<file path="config.mk">
export PLATFORM = ihp-sg13g2
export DESIGN_NAME = tft_spi_ctrl
export DESIGN_NICKNAME = d
export VERILOG_FILES = /design/src/rtl/tft_spi_ctrl.sv
export SDC_FILE = /design/constraint.sdc
export NUM_CORES = 1
export LEC_CHECK = 0
export BUFFER_PORTS_ARGS = -buffer_cell sg13g2_buf_2
export CAP_MARGIN = 10
export CORE_ASPECT_RATIO = 0.6
export CORE_MARGIN = 17
export CORE_UTILIZATION = 40
export DETAILED_ROUTE_END_ITERATION = 12
export PLACE_DENSITY = 0.62
export SYNTH_ARGS = -nofsm -noshare
export SYNTH_HDL_FRONTEND = slang
export SYNTH_SLANG_ARGS = --single-unit
</file>
<file path="constraint.sdc">
create_clock -name MasterCLK -period 2.01 [get_ports MasterCLK]
set_input_delay 0.1005 -clock MasterCLK [delete_from_list [all_inputs] [get_ports MasterCLK]]
set_output_delay 0.1005 -clock MasterCLK [all_outputs]
set_load 0.005 [all_outputs]
</file>
<file path="src/rtl/tft_spi_ctrl.sv">
// TFT SPI controller: panel reset pulse, ROM-driven init sequence (words and delays),
// then streamed command/pixel words. SCLK divider switches from DIV_INIT to DIV_WORK once init completes.
module tft_spi_ctrl #(
  parameter int WORD_W   = 16,
  parameter int DIV_INIT = 2500,
  parameter int DIV_WORK = 5,
  parameter int INIT_LEN = 104,
  parameter int ROM_AW   = 7,
  parameter int RST_CYC  = 50000,
  parameter int DLY_UNIT = 50000
) (
  input  logic              MasterCLK,
  input  logic              reset,
  output logic [ROM_AW-1:0] rom_addr,
  input  logic [WORD_W+1:0] rom_data,
  input  logic [WORD_W-1:0] px_data,
  input  logic              px_rs,
  input  logic              px_valid,
  output logic              px_ready,
  output logic              SPI_CLK,
  output logic              SPI_MOSI,
  output logic              SPI_CS,
  output logic              RS,
  output logic              RST,
  output logic              init_done,
  output logic              busy
);

  localparam int DIV_MAX   = (DIV_INIT > DIV_WORK) ? DIV_INIT : DIV_WORK;
  localparam int DW        = $clog2(DIV_MAX) + 1;
  localparam int TMAX      = (RST_CYC > DLY_UNIT) ? RST_CYC : DLY_UNIT;
  localparam int TW        = $clog2(TMAX) + 1;
  localparam int HW        = $clog2(2 * WORD_W) + 1;
  localparam int LAST_ADDR = (INIT_LEN > 0) ? INIT_LEN - 1 : 0;

  typedef enum logic [2:0] {RST_LO, RST_HI, FETCH, LOAD, DELAY, SHIFT, GAP, IDLE} state_t;
  state_t state, state_nx;

  logic [TW-1:0]     tcnt;
  logic [WORD_W-1:0] dly_left;
  logic [DW-1:0]     dcnt;
  logic [DW-1:0]     div_m1;
  logic [HW-1:0]     hcnt;
  logic [WORD_W-1:0] shreg;
  logic              sclk;
  logic              rs_q;
  logic              t_rst, t_unit, t_div, last_half, last_entry;
  logic              dly_end, gap_end, entry_done;

  always_comb begin
    t_rst      = (tcnt == TW'(RST_CYC - 1));
    t_unit     = (tcnt == TW'(DLY_UNIT - 1));
    div_m1     = init_done ? DW'(DIV_WORK - 1) : DW'(DIV_INIT - 1);
    t_div      = (dcnt == div_m1);
    last_half  = (hcnt == HW'(2 * WORD_W - 1));
    last_entry = (rom_addr == ROM_AW'(LAST_ADDR));
    dly_end    = (state == DELAY) && t_unit && (dly_left == WORD_W'(1));
    gap_end    = (state == GAP) && t_div;
    entry_done = !init_done && (dly_end || gap_end);

    state_nx = state;
    case (state)
      RST_LO: if (t_rst) state_nx = RST_HI;
      RST_HI: if (t_rst) state_nx = (INIT_LEN == 0) ? IDLE : FETCH;
      FETCH:  state_nx = LOAD;
      LOAD:   state_nx = rom_data[WORD_W+1] ? DELAY : SHIFT;
      DELAY:  if (dly_end) state_nx = last_entry ? IDLE : FETCH;
      SHIFT:  if (t_div && last_half) state_nx = GAP;
      GAP:    if (t_div) state_nx = (init_done || last_entry) ? IDLE : FETCH;
      IDLE:   if (px_valid) state_nx = SHIFT;
      default: state_nx = RST_LO;
    endcase

    px_ready = (state == IDLE);
    busy     = (state != IDLE);
    RST      = (state != RST_LO);
    SPI_CS   = (state != SHIFT);
    SPI_MOSI = (state == SHIFT) && shreg[WORD_W-1];
    SPI_CLK  = sclk;
    RS       = rs_q;
  end

  // The SCLK phase counter toggles every D cycles; the shift register advances on falling edges only,
  // so the payload and RS stay frozen for the whole time SPI_CS is low.
  always_ff @(posedge MasterCLK) begin
    if (reset) begin
      state     <= RST_LO;
      tcnt      <= '0;
      dly_left  <= '0;
      dcnt      <= '0;
      hcnt      <= '0;
      shreg     <= '0;
      sclk      <= 1'b0;
      rs_q      <= 1'b0;
      rom_addr  <= '0;
      init_done <= 1'b0;
    end else begin
      state <= state_nx;

      if (((state == RST_LO) || (state == RST_HI)) && !t_rst) tcnt <= tcnt + 1'b1;
      else if ((state == DELAY) && !t_unit)                   tcnt <= tcnt + 1'b1;
      else                                                     tcnt <= '0;

      if (state == LOAD)
        dly_left <= (rom_data[WORD_W-1:0] == '0) ? WORD_W'(1) : rom_data[WORD_W-1:0];
      else if ((state == DELAY) && t_unit)
        dly_left <= dly_left - 1'b1;

      if (((state == SHIFT) || (state == GAP)) && !t_div) dcnt <= dcnt + 1'b1;
      else                                                 dcnt <= '0;

      if ((state == SHIFT) && t_div) begin
        hcnt <= last_half ? '0 : hcnt + 1'b1;
        sclk <= last_half ? 1'b0 : ~sclk;
      end

      if ((state == LOAD) && !rom_data[WORD_W+1]) begin
        shreg <= rom_data[WORD_W-1:0];
        rs_q  <= rom_data[WORD_W];
      end else if ((state == IDLE) && px_valid) begin
        shreg <= px_data;
        rs_q  <= px_rs;
      end else if ((state == SHIFT) && t_div && sclk) begin
        shreg <= {shreg[WORD_W-2:0], 1'b0};
      end

      // The address stops on the last entry instead of wrapping.
      if (entry_done && !last_entry) rom_addr <= rom_addr + 1'b1;
      if (state_nx == IDLE) init_done <= 1'b1;
    end
  end

endmodule
</file>
Word level (Yosys, flattened, before mapping):

Index checks and enable logic that the tools add are counted.

* muxes and demuxes: 23
* equality and inequality tests: 15
* reduce and logical (&&, ||, !) cells: 30
* bitwise operators: 2
* $add $sub $neg: 5

Operators by type and width (number)
* 16-bit 2-to-1 mux: 6
* 17-bit 2-to-1 mux: 2
* 3-bit 2-to-1 mux: 8
* 3-bit one-hot mux with 8 select lines: 1
* 17-bit by 1-bit adder with 17-bit output (second input constant): 1
* 17-bit by 16-bit equality test with 1-bit output (second input constant): 1
* 16-bit by 1-bit equality test with 1-bit output (second input constant): 1
* 16-bit logical NOT: 1
* 16-bit by 1-bit subtractor with 16-bit output (second input constant): 1
* 3-bit equality test (second input constant): 5
* 1-bit logical AND: 14
* 13-bit by 1-bit adder with 13-bit output (second input constant): 1
* 13-bit by 12-bit equality test with 1-bit output: 1
* 12-bit 2-to-1 mux: 1
* 7-bit by 1-bit adder with 7-bit output (second input constant): 1
* 7-bit equality test (second input constant): 1
* 6-bit by 1-bit adder with 6-bit output (second input constant): 1
* 3-bit by 2-bit equality test with 1-bit output (second input constant): 2
* 6-bit by 5-bit equality test with 1-bit output (second input constant): 1
* 6-bit 2-to-1 mux: 1
* 3-bit != test (second input constant): 2
* 3-bit nonzero test: 2
* 1-bit logical NOT: 5
* 1-bit logical OR: 4
* other kinds (6): 11

* output and inout bits: 15
* input port bits: 38
* register bits: 81
* logic and storage cells: 85

Depth between registers and ports, before layout:

Gate-level depths: netlist of run 1.

* depth after elaboration: 7
* depth in mapped cells: 12
* depth with buffers taken out: 7

Worst setup path after synthesis of run 1:

OpenSTA, ideal clock, no wires.

* kind: register to register
* start point: reg tcnt[1]
* end point: reg dly_left[14]
* data required time: 1.884 ns
* path slack: 0.466 ns
* library setup time: 0.126 ns
* stages on the path, launching flop included: 10
* buffers on the path: 2
* clock period less this slack: 1.544 ns
* arrival time: 1.418 ns
* path through: dfrbpq_1 and4_1 buf_2 nand4_1 or4_1 buf_4 nand2b_2 or3_1 o21ai_1 a21oi_1

* cells in the longest elaborated chain, start to end: 3

Ends and longest elaborated chain
* start, declared: RTL line 39 `logic [TW-1:0] tcnt;`
* start signal, assigned: RTL line 100 `if (((state == RST_LO) || (state == RST_HI)) && !t_rst) tcnt <= tcnt + 1'b1;`
* start signal, assigned: RTL line 101 `else if ((state == DELAY) && !t_unit) tcnt <= tcnt + 1'b1;`
* 17-bit by 16-bit equality test with 1-bit output: RTL line 52 `t_unit = (tcnt == TW'(DLY_UNIT - 1));`
* 1-bit logical AND: RTL line 106 `else if ((state == DELAY) && t_unit)`
* 2-bit nonzero test (no source line)
* end signal, assigned: RTL line 105 `dly_left <= (rom_data[WORD_W-1:0] == '0) ? WORD_W'(1) : rom_data[WORD_W-1:0];`
* end signal, assigned: RTL line 107 `dly_left <= dly_left - 1'b1;`
* end, declared: RTL line 40 `logic [WORD_W-1:0] dly_left;`

No other way between the ends.
A chain may end at the register's enable or synchronous reset.

Worst setup path after layout of run 1:

* start point: reg tcnt[1]
* end point: reg rom_addr[6]

* cells in the longest elaborated chain, start to end: 6

Ends and longest elaborated chain
* 17-bit by 16-bit equality test with 1-bit output: RTL line 52
* 1-bit logical AND (2 in series): RTL line 57 `dly_end = (state == DELAY) && t_unit && (dly_left == WORD_W'(1));`
* 1-bit logical OR: RTL line 59 `entry_done = !init_done && (dly_end || gap_end);`
* 1-bit logical AND: RTL line 59
* 1-bit logical AND: RTL line 128 `if (entry_done && !last_entry) rom_addr <= rom_addr + 1'b1;`
* end signal, assigned: RTL line 128
* end, declared: RTL line 14 `output logic [ROM_AW-1:0] rom_addr,`

No other way between the ends.

==> results.py, run 1 <==
metrics = {
    "logic_synthesis": {
        "synth_top_area_frac": 0.472,
        "postSynthAreaPerCell_sq_um": 16.2,
        "muxShareOfSynthArea": 0.0691,
        "syn_inst": 519,
        "synth-simple-area-share": 0.254,
        "synth-xor-area-share": 0.0691,
        "synth_compound_area_frac": 0.0872,
        "synth_area_leaders": "dfrbpq_1, mux2_1, nor2_1",
        "yosysWarnings": 1,
        "synth_seq_cells": 81,
        "ys.flop_type": "dfrbpq_1",
        "yosysTopAreaCell": "dfrbpq_1",
        "synth_comb_area_leader": "simple AND/OR/NAND/NOR gates",
        "yosysSeqAreaShare": 0.472,
        "synth.distinct_cells": 33,
        "syn-cell-area_sq_um": 8410,
    },
    "clock_tree": {
        "cts.sinks": 81,
        "cts_setup_buffers": 0,
        "htree_levels": 4,
        "numCtsBuffers": 17,
        "clk_pin_slew_worst_paths_ns": 0.03,
        "cts_buffer_depth": 2,
        "cts_root_buf": "buf_8",
        "cts-resized-gates": 0,
        "clock_latency_ns": 0.30,
        "hold_buffers": 0,
        "cts_tree": "built",
    },
    "placed_design": {
        "dp_hpwl_um": 12200,
        "globalplace.congestion": 0.463,
        "portBuffers": 52,
        "dp.cells": 651,
    },
    "floorplanning": {
        "die_w_um": 221,
        "die_h_um": 146,
        "start_util": 0.411,
        "taps": 0,
        "ios": 53,
        "dieArea_sq_um": 32400,
        "core_area_sq_um": 20500,
        "rows": 29,
    },
    "run": {
        "max_cap_violations": 0,
    },
    "grt": {
        "grt_pass1_vias": 4046,
        "overflow": 0,
        "grt_antenna_before_repair": 0,
        "grt_usage": 0.0656,
        "grt_pass1_wl_um": 24900,
        "grt_start_max_net_pins": 17,
    },
    "critical_path": {
        "critPathKind": "reg2reg",
        "critPathTopFamily": "simple AND/OR/NAND/NOR gates",
        "slowest_stage": "nand4_1",
        "regToRegEndpoint": "rom_addr[6]$_SDFFE_PP0P_",
        "reg2reg_from": "tcnt[1]$_SDFF_PP0_",
        "rrSetupSlack_ns": 0.25,
        "reg2reg_depth": 7,
        "cp-end-kind": "register",
        "start_kind": "register",
        "cp_cell_sequence": "and4_1, nand4_1, nor3_2, a22oi_1, nor4_2, and3_1, mux2_1",
        "critPathRequiredTime_ns": 2.19,
        "cpPeakStageDelay_ns": 0.34,
        "crit_buf_inv": 0,
        "critPathMaxFanout": 5,
        "crit_arrival_ns": 1.94,
    },
    "route": {
        "route.vias.total": 3797,
        "drc": 0,
        "ant_nets": 0,
        "routed_wl_um": 15400,
        "drt_pass1_iterations": 4,
        "wl_metal3_um": 7730,
        "via_per_inst": 5.56,
        "wl_metal4_um": 163,
        "wl_per_cell_um": 22.5,
        "drt-metal2-wl_um": 7500,
        "routed.top_layer": "Metal4",
        "drt_iter0_drc": 159,
    },
    "timing": {
        "skew_ns": 0.00554,
        "hold_viol_final": 0,
        "slew_headroom": 0.861,
        "period_needed_ns": 1.76,
        "min_period_over_period": 0.875,
        "final.setup.tns_ns": 0,
        "worstMarginPinSlew_ns": 0.349,
        "rsz0062_at_grt": "no",
        "finalSetupViolations": 0,
        "drv_fanout": 1,
        "drv_slew": 0,
        "max_freq_mhz": 568,
    },
    "hold_path": {
        "hold_start": "rom_data[7]",
        "hold_path_class": "in2reg",
        "hold_depth": 3,
        "holdPathEnd": "dly_left[7]$_SDFFE_PP0P_",
    },
    "finish": {
        "post_layout_nonfiller_instances": 683,
        "utilization": 0.501,
        "antenna_cells": 0,
        "syn_to_final_growth_pct": 22.0,
        "drive_above_1_share": 0.122,
        "nets": 708,
    },
    "power": {
        "power_frac_comb": 0.018,
        "vdd_drop_max_mv": 8.31,
        "p_int_uw": 3430,
        "switching_power_uw": 598,
        "clkPwrFrac": 0.437,
        "p_leak_uw": 0.687,
        "power.density_nw_per_um2": 393,
        "p_total_uw": 4020,
        "pwr-share-seq": 0.544,
        "swShare": 0.149,
    },
    "run_status": {
        "violations": "max-fanout violations",
        "run_status": "complete, but fails checks",
    },
}
==> per-stage QoR <==
stage	worst slack (ns)	hold slack (ns)	cell area, sq um
final	0.251	0.0297	10300
after global routing	0.0624	0.0168	10300
after CTS	0.244	0.0137	10300
after detailed placement	0.254	0.275	9420
after global placement	0.322	0.267	9420
after floorplan	0.466	0.224	8990
==> metal layers <==
metal	track usage	vias up
Metal5	0	-
Metal4	0	0
Metal3	0.122	45
Metal2	0.142	1690
Metal1	-	2062
==> cell families after synthesis <==
kind of cell / after synthesis
simple gates: 237
flops: 81
compound gates: 74
buf+inv: 54
xor+xnor: 40
mux: 32
other cells: 1
==> layout make-up <==
class	count	area (sq um)
clock buffer	17	749
tie	81	588
fill	1187	10200
sequential	81	3970
clock inverter	15	81.6
inverter	20	109
timing repair buffer	86	724
multi-input combinational	383	4030
==> synthesized netlist by cell type (8+ instances only) <==
library cell,number
and2_1,13
mux2_1,32
nor2b_1,9
dfrbpq_1,81
nor4_1,9
a22oi_1,11
o21ai_1,15
xor2_1,18
nor3_1,14
inv_1,20
xnor2_1,22
buf_2,12
nand2_1,62
nand4_1,8
a21oi_1,39
nor2_1,68
nand3_1,15
buf_1,19
==> registers in the layout, indices dropped and copies added, names as in the netlist <==
| name | flops |
|---|---|
| RS | 1 |
| SPI_CLK | 1 |
| dcnt | 13 |
| dly_left | 16 |
| hcnt | 6 |
| init_done | 1 |
| rom_addr | 7 |
| shreg | 16 |
| state | 3 |
| tcnt | 17 |
==> layout by cell type, fill, tap and decap left out, types with 2 or more instances in the layout <==
cell type,n
nand4_1,8
buf_16,16
o21ai_1,15
nand3_1,15
dfrbpq_1,81
nor2_2,2
buf_2,55
inv_1,35
nand3b_1,3
tiehi,81
nor3_2,3
nand2_1,62
and3_1,4
nor2_1,68
a22oi_1,11
a21oi_1,39
nor3_1,14
and4_1,5
or3_1,5
nor2b_1,9
nor4_2,5
xnor2_1,22
nor4_1,9
mux2_1,32
a21o_1,4
and2_1,13
or2_1,3
or4_1,5
xor2_1,18
nand2b_1,3
buf_1,31
a221oi_1,5
==> tightest hold or removal path: cells and delay by family <==
family | cells | cell delay (ns)
AND/OR/NAND/NOR | 2 | 0.12
buffers and inverters | 1 | 0.07
==> power by group through the flow <==
stage	Clock, uW	Combinational (uW)	Sequential (uW)
2_1_floorplan	0	31.5	2210
3_3_place_gp	0	72.0	2210
3_5_place_dp	0	72.4	2210
4_1_cts	1790	72.4	2190
5_1_grt	1860	84.5	2190
6_report	1760	74.3	2190
==> how the worst max path moves through the flow <==
| stage | start | end | slack [ns] | depth (start not counted) |
|---|---|---|---|---|
| finish | tcnt[1]$_SDFF_PP0_ | rom_addr[6]$_SDFFE_PP0P_ | 0.25 | 7 |
| global route | tcnt[1]$_SDFF_PP0_ | rom_addr[6]$_SDFFE_PP0P_ | 0.06 | 7 |
| CTS | tcnt[1]$_SDFF_PP0_ | rom_addr[6]$_SDFFE_PP0P_ | 0.24 | 7 |
| detailed placement | tcnt[0]$_SDFF_PP0_ | rom_addr[6]$_SDFFE_PP0P_ | 0.25 | 7 |
| global placement | tcnt[0]$_SDFF_PP0_ | rom_addr[6]$_SDFFE_PP0P_ | 0.32 | 7 |
| floorplan | tcnt[1]$_SDFF_PP0_ | dly_left[14]$_SDFFE_PP0P_ | 0.47 | 9 |
(Power assumes the default switching activity.)
==> run 2, diff against run 1 <==
--- a/config.mk
+++ b/config.mk
@@ -9,9 +9,9 @@
 export CAP_MARGIN = 10
 export CORE_ASPECT_RATIO = 0.6
 export CORE_MARGIN = 17
-export CORE_UTILIZATION = 40
+export CORE_UTILIZATION = 55
 export DETAILED_ROUTE_END_ITERATION = 12
-export PLACE_DENSITY = 0.62
+export PLACE_DENSITY = 0.8
 export SYNTH_ARGS = -nofsm -noshare
 export SYNTH_HDL_FRONTEND = slang
 export SYNTH_SLANG_ARGS = --single-unit
==> run 2 against run 1 <==
The run still ends with max-fanout violations unresolved. Non-clock buffer count down 3. Clock skew up 0.0040 ns. Cell area about the same. Maximum frequency up 0.95%. Die area down 22%. Combinational power up 4.3%. Wire length up 2.4%. Sequential power about the same. Hold slack worse by 0.0017 ns.
==> results.py, run 2 (same netlist as run 1, synthesis figures left out) <==
metrics = {
    "placed_design": {
        "dp.cells": 646,
        "dpl-instance-area_sq_um": 9390,
        "dp_hpwl_um": 12100,
        "globalplace.congestion": 0.504,
        "portBuffers": 52,
    },
    "finish": {
        "fillerInstances": 663,
        "largest_register_ffs": 17,
        "nets": 705,
        "antenna_cells": 0,
        "reg.largest.list": "tcnt x17, dly_left x16, shreg x16",
        "syn_to_final_growth_pct": 22.0,
        "design_area_sq_um": 10300,
        "layout_common_cells": "dfrbpq_1, tiehi, nor2_1",
        "post_layout_nonfiller_instances": 680,
        "drive_above_1_share": 0.122,
        "top_register": "tcnt",
    },
    "clock_tree": {
        "htree_levels": 4,
        "cts_setup_buffers": 0,
        "cts.sinks": 81,
        "cts_root_buf": "buf_8",
        "hold_buffers": 2,
        "cts-resized-gates": 0,
        "cts_tree": "built",
        "clk_pin_slew_worst_paths_ns": 0.03,
        "cts_buffer_depth": 2,
        "numCtsBuffers": 17,
        "clock_latency_ns": 0.30,
    },
    "grt": {
        "grt_start_max_net_pins": 17,
        "overflow": 0,
        "grt_pass1_vias": 4186,
        "grt_pass1_wl_um": 25700,
        "grt_antenna_before_repair": 0,
        "grt_usage": 0.0878,
    },
    "critical_path": {
        "slowest_stage": "nor4_2",
        "start_kind": "register",
        "critPathKind": "reg2reg",
        "crit_arrival_ns": 1.91,
        "cpPeakStageDelay_ns": 0.42,
        "critPathRequiredTime_ns": 2.18,
        "cp-end-kind": "register",
        "cp_cell_sequence": "and4_1, nand4_1, nor4_2, nand2_1, or2_1, nand3_1, a21oi_1",
        "critPathMaxFanout": 8,
    },
    "floorplanning": {
        "start_util": 0.583,
        "die_w_um": 194,
        "taps": 0,
        "rows": 24,
        "core_area_sq_um": 14400,
        "dieArea_sq_um": 25100,
        "die_h_um": 130,
        "ios": 53,
    },
    "route": {
        "route.vias.total": 3886,
        "wl_per_cell_um": 23.2,
        "drc": 0,
        "routed.top_layer": "Metal5",
        "via_per_inst": 5.71,
        "drt_pass1_iterations": 4,
        "wl_metal3_um": 7370,
        "drt_iter0_drc": 197,
        "routed_wl_um": 15800,
        "drt-metal2-wl_um": 7810,
        "ant_nets": 0,
        "wl_metal4_um": 504,
    },
    "power": {
        "p_total_uw": 4030,
        "power.density_nw_per_um2": 393,
        "vdd_drop_max_mv": 7.58,
        "p_leak_uw": 0.320,
    },
    "timing": {
        "drv_fanout": 1,
        "finalSetupViolations": 0,
        "final.setup.tns_ns": 0,
        "drv_slew": 0,
        "period_needed_ns": 1.74,
        "max_freq_mhz": 574,
        "rsz0062_at_grt": "no",
        "min_period_over_period": 0.867,
        "slew_headroom": 0.833,
        "skew_ns": 0.00959,
        "worstMarginPinSlew_ns": 0.419,
        "hold_viol_final": 0,
    },
    "hold_path": {
        "hold_path_class": "in2reg",
    },
    "run_status": {
        "violations": "max-fanout violations",
        "run_status": "complete, but fails checks",
    },
    "run": {
        "max_cap_violations": 0,
    },
}
-- run 2: critical path, delay by kind of cell, from the launching register on --
family / cells / cell delay (ns)
AOI/OAI and AO/OA: 1 / 0.06
and+or+nand+nor: 6 / 1.34
DFF: 1 / 0.22
-- run 2: layout make-up --
type | count | area [sq um] | area share
clock inverter | 15 | 81.6 | 0.00796
tie | 81 | 588 | 0.0573
sequential | 81 | 3970 | 0.387
multi-input combinational | 383 | 4030 | 0.393
timing repair buffer | 83 | 726 | 0.0708
clock buffer | 17 | 749 | 0.0731
inverter | 20 | 109 | 0.0106
-- run 2: final timing paths --
kind                              from                       end  slack (ns)  cells after the start
setup / recovery    tcnt[0]$_SDFF_PP0_  dly_left[5]$_SDFFE_PP0P_        0.27                      7
hold / removal            rom_data[16]           RS$_SDFFE_PP0P_        0.03                      3
setup reg to reg    tcnt[0]$_SDFF_PP0_  dly_left[5]$_SDFFE_PP0P_        0.27                      7
hold reg to reg   hcnt[5]$_SDFFE_PP0P_      hcnt[5]$_SDFFE_PP0P_        0.28                      2
-- run 2: where the power goes --
part / internal, uW / switching [uW] / total (uW)
clock: 1210 / 547 / 1760
sequential: 2190 / 3.20 / 2190
combinational: 26.9 / 50.5 / 77.5
-- run 2: stage by stage --
step / hold WS (ns) / worst slack [ns] / util
2_1_floorplan: 0.224 / 0.466 / -
3_3_place_gp: 0.266 / 0.374 / 0.651
3_5_place_dp: 0.271 / 0.298 / 0.651
4_1_cts: 0.00917 / 0.278 / 0.711
5_1_grt: 0.00669 / 0.0643 / 0.711
6_report: 0.0280 / 0.267 / 0.711
-- run 2: routing by layer --
metal   GRT usage  up-vias
Metal1          -     2062
Metal2      0.199     1731
Metal3      0.156       89
Metal4          0        4
Metal5          0        -
==> run 3, diff against run 2 <==
--- a/config.mk
+++ b/config.mk
@@ -9,9 +9,10 @@
 export CAP_MARGIN = 10
 export CORE_ASPECT_RATIO = 0.6
 export CORE_MARGIN = 17
-export CORE_UTILIZATION = 55
+export CORE_UTILIZATION = 50
 export DETAILED_ROUTE_END_ITERATION = 12
-export PLACE_DENSITY = 0.8
+export PLACE_DENSITY_LB_ADDON = 0.15
 export SYNTH_ARGS = -nofsm -noshare
 export SYNTH_HDL_FRONTEND = slang
 export SYNTH_SLANG_ARGS = --single-unit
+export TNS_END_PERCENT = 50
==> run 3 against run 2 <==
The run still ends with max-fanout violations unresolved. Cell count grew 0.15%. Non-clock buffer count rose by 1. Setup slack better by 0.015 ns. Critical endpoint is now dly_left[11]$_SDFFE_PP0P_. Largest power group unchanged.
==> results.py, run 3 (same netlist as run 1, synthesis figures left out) <==
metrics = {
    "critical_path": {
        "start_kind": "register",
        "cp-end-kind": "register",
        "critPathMaxFanout": 8,
        "critPathTopFamily": "simple AND/OR/NAND/NOR gates",
        "critPathRequiredTime_ns": 2.18,
        "reg2reg_depth": 8,
        "slowest_stage": "or4_1",
        "reg2reg_from": "tcnt[2]$_SDFF_PP0_",
        "regToRegEndpoint": "dly_left[11]$_SDFFE_PP0P_",
        "crit_arrival_ns": 1.90,
        "path_depth": 8,
        "critPathKind": "reg2reg",
        "cpPeakStageDelay_ns": 0.30,
        "rrSetupSlack_ns": 0.28,
        "crit_buf_inv": 1,
        "cp_cell_sequence": "and4_1, nand4_1, or4_1, buf_1, nand2_1, o21ai_1, a221oi_1, nor2_1",
    },
    "clock_tree": {
        "cts_setup_buffers": 0,
        "clk_pin_slew_worst_paths_ns": 0.03,
        "clock_latency_ns": 0.30,
        "cts.sinks": 81,
        "cts-resized-gates": 0,
        "numCtsBuffers": 17,
        "cts_root_buf": "buf_8",
        "cts_tree": "built",
        "cts_buffer_depth": 2,
        "hold_buffers": 1,
        "htree_levels": 4,
    },
    "floorplanning": {
        "start_util": 0.512,
        "taps": 0,
        "core_area_sq_um": 16400,
        "dieArea_sq_um": 27100,
        "die_w_um": 201,
        "die_h_um": 134,
        "ios": 53,
        "rows": 26,
    },
    "timing": {
        "drv_slew": 0,
        "worstMarginPinSlew_ns": 0.393,
        "final.setup.tns_ns": 0,
        "slew_headroom": 0.843,
        "period_needed_ns": 1.73,
        "finalSetupViolations": 0,
        "hold_viol_final": 0,
        "drv_fanout": 1,
        "max_freq_mhz": 579,
        "rsz0062_at_grt": "no",
        "min_period_over_period": 0.860,
        "skew_ns": 0.00733,
        "fin_ws_ns": 0.282,
    },
    "grt": {
        "grt_pass1_vias": 4000,
        "overflow": 0,
        "grt_antenna_before_repair": 0,
        "grt_usage": 0.0794,
        "grt_start_max_net_pins": 17,
        "grt_pass1_wl_um": 24500,
    },
    "route": {
        "drc": 0,
        "ant_nets": 0,
        "via_per_inst": 5.58,
        "drt_pass1_iterations": 4,
        "route.vias.total": 3803,
        "wl_per_cell_um": 22.4,
        "routed_wl_um": 15300,
        "drt_iter0_drc": 207,
    },
    "power": {
        "power_frac_comb": 0.019,
        "p_int_uw": 3430,
        "swShare": 0.151,
        "vdd_drop_max_mv": 10.3,
        "pwr-share-seq": 0.543,
        "clkPwrFrac": 0.438,
        "p_leak_uw": 0.436,
        "switching_power_uw": 610,
        "power.density_nw_per_um2": 394,
    },
    "placed_design": {
        "globalplace.congestion": 0.499,
        "place_ws_ns": 0.300,
        "dp_hpwl_um": 12000,
        "portBuffers": 52,
    },
    "hold_path": {
        "holdPathEnd": "dly_left[7]$_SDFFE_PP0P_",
        "hold_path_class": "in2reg",
        "hold_start": "rom_data[7]",
        "hold_depth": 3,
    },
    "finish": {
        "fillerInstances": 865,
        "largest_register_ffs": 17,
        "nets": 706,
        "syn_to_final_growth_pct": 21.8,
        "top_register": "tcnt",
        "antenna_cells": 0,
        "layout_common_cells": "dfrbpq_1, tiehi, nor2_1",
        "drive_above_1_share": 0.119,
        "reg.largest.list": "tcnt x17, dly_left x16, shreg x16",
    },
    "run": {
        "max_cap_violations": 0,
    },
    "run_status": {
        "run_status": "complete, but fails checks",
        "violations": "max-fanout violations",
    },
}
[run 3: power by group through the flow]
| stage | Sequential (uW) | Clock [uW] | Combinational, uW |
|---|---|---|---|
| after CTS | 2190 | 1790 | 73.7 |
| after global placement | 2210 | 0 | 71.5 |
| after global routing | 2190 | 1870 | 85.8 |
| after detailed placement | 2210 | 0 | 72.3 |
| after floorplan | 2210 | 0 | 31.5 |
| final | 2190 | 1770 | 75.7 |
[run 3: area by class of cell]
cell class                      instances  area, sq um  area share
Clock buffer                           17          749      0.0732
Inverter                               20          109      0.0106
Multi-Input combinational cell        383         4030       0.394
Clock inverter                         15         81.6     0.00797
Timing Repair Buffer                   84          715      0.0698
Sequential cell                        81         3970       0.387
Tie cell                               81          588      0.0574
[run 3: worst max path at each step]
stage                     slack, ns               start                         to
after floorplan                0.47  tcnt[1]$_SDFF_PP0_  dly_left[14]$_SDFFE_PP0P_
after global placement         0.34  tcnt[1]$_SDFF_PP0_   dly_left[7]$_SDFFE_PP0P_
after detailed placement       0.30  tcnt[2]$_SDFF_PP0_   dly_left[7]$_SDFFE_PP0P_
after CTS                      0.27  tcnt[0]$_SDFF_PP0_  dly_left[11]$_SDFFE_PP0P_
after global routing           0.08  tcnt[0]$_SDFF_PP0_  dly_left[11]$_SDFFE_PP0P_
final                          0.28  tcnt[2]$_SDFF_PP0_  dly_left[11]$_SDFFE_PP0P_
[run 3: worst register-to-register path: stages (launching register included)]
cell,delay [ns]
dfrbpq_1,0.21
and4_1,0.23
nand4_1,0.28
or4_1,0.30
buf_1,0.16
nand2_1,0.12
o21ai_1,0.08
a221oi_1,0.16
nor2_1,0.07
[run 3: through the flow]
step	instances	power (uW)	area, sq um	hold WS, ns	utilization
floorplan	599	2240	8990	0.224	-
global route	681	4140	10200	0.0228	0.624
detailed placement	648	2280	9390	0.268	0.572
finish	681	4040	10200	0.0231	0.624
CTS	681	4060	10200	0.0135	0.624
global placement	648	2280	9390	0.265	0.572
[run 3: routing by layer]
| layer | wire (um) | vias up | track usage |
|---|---|---|---|
| Metal4 | 274 | 0 | 0.000838 |
| Metal1 | - | 2068 | - |
| Metal3 | 7500 | 52 | 0.143 |
| Metal5 | 0 | - | 0 |
| Metal2 | 7510 | 1683 | 0.177 |
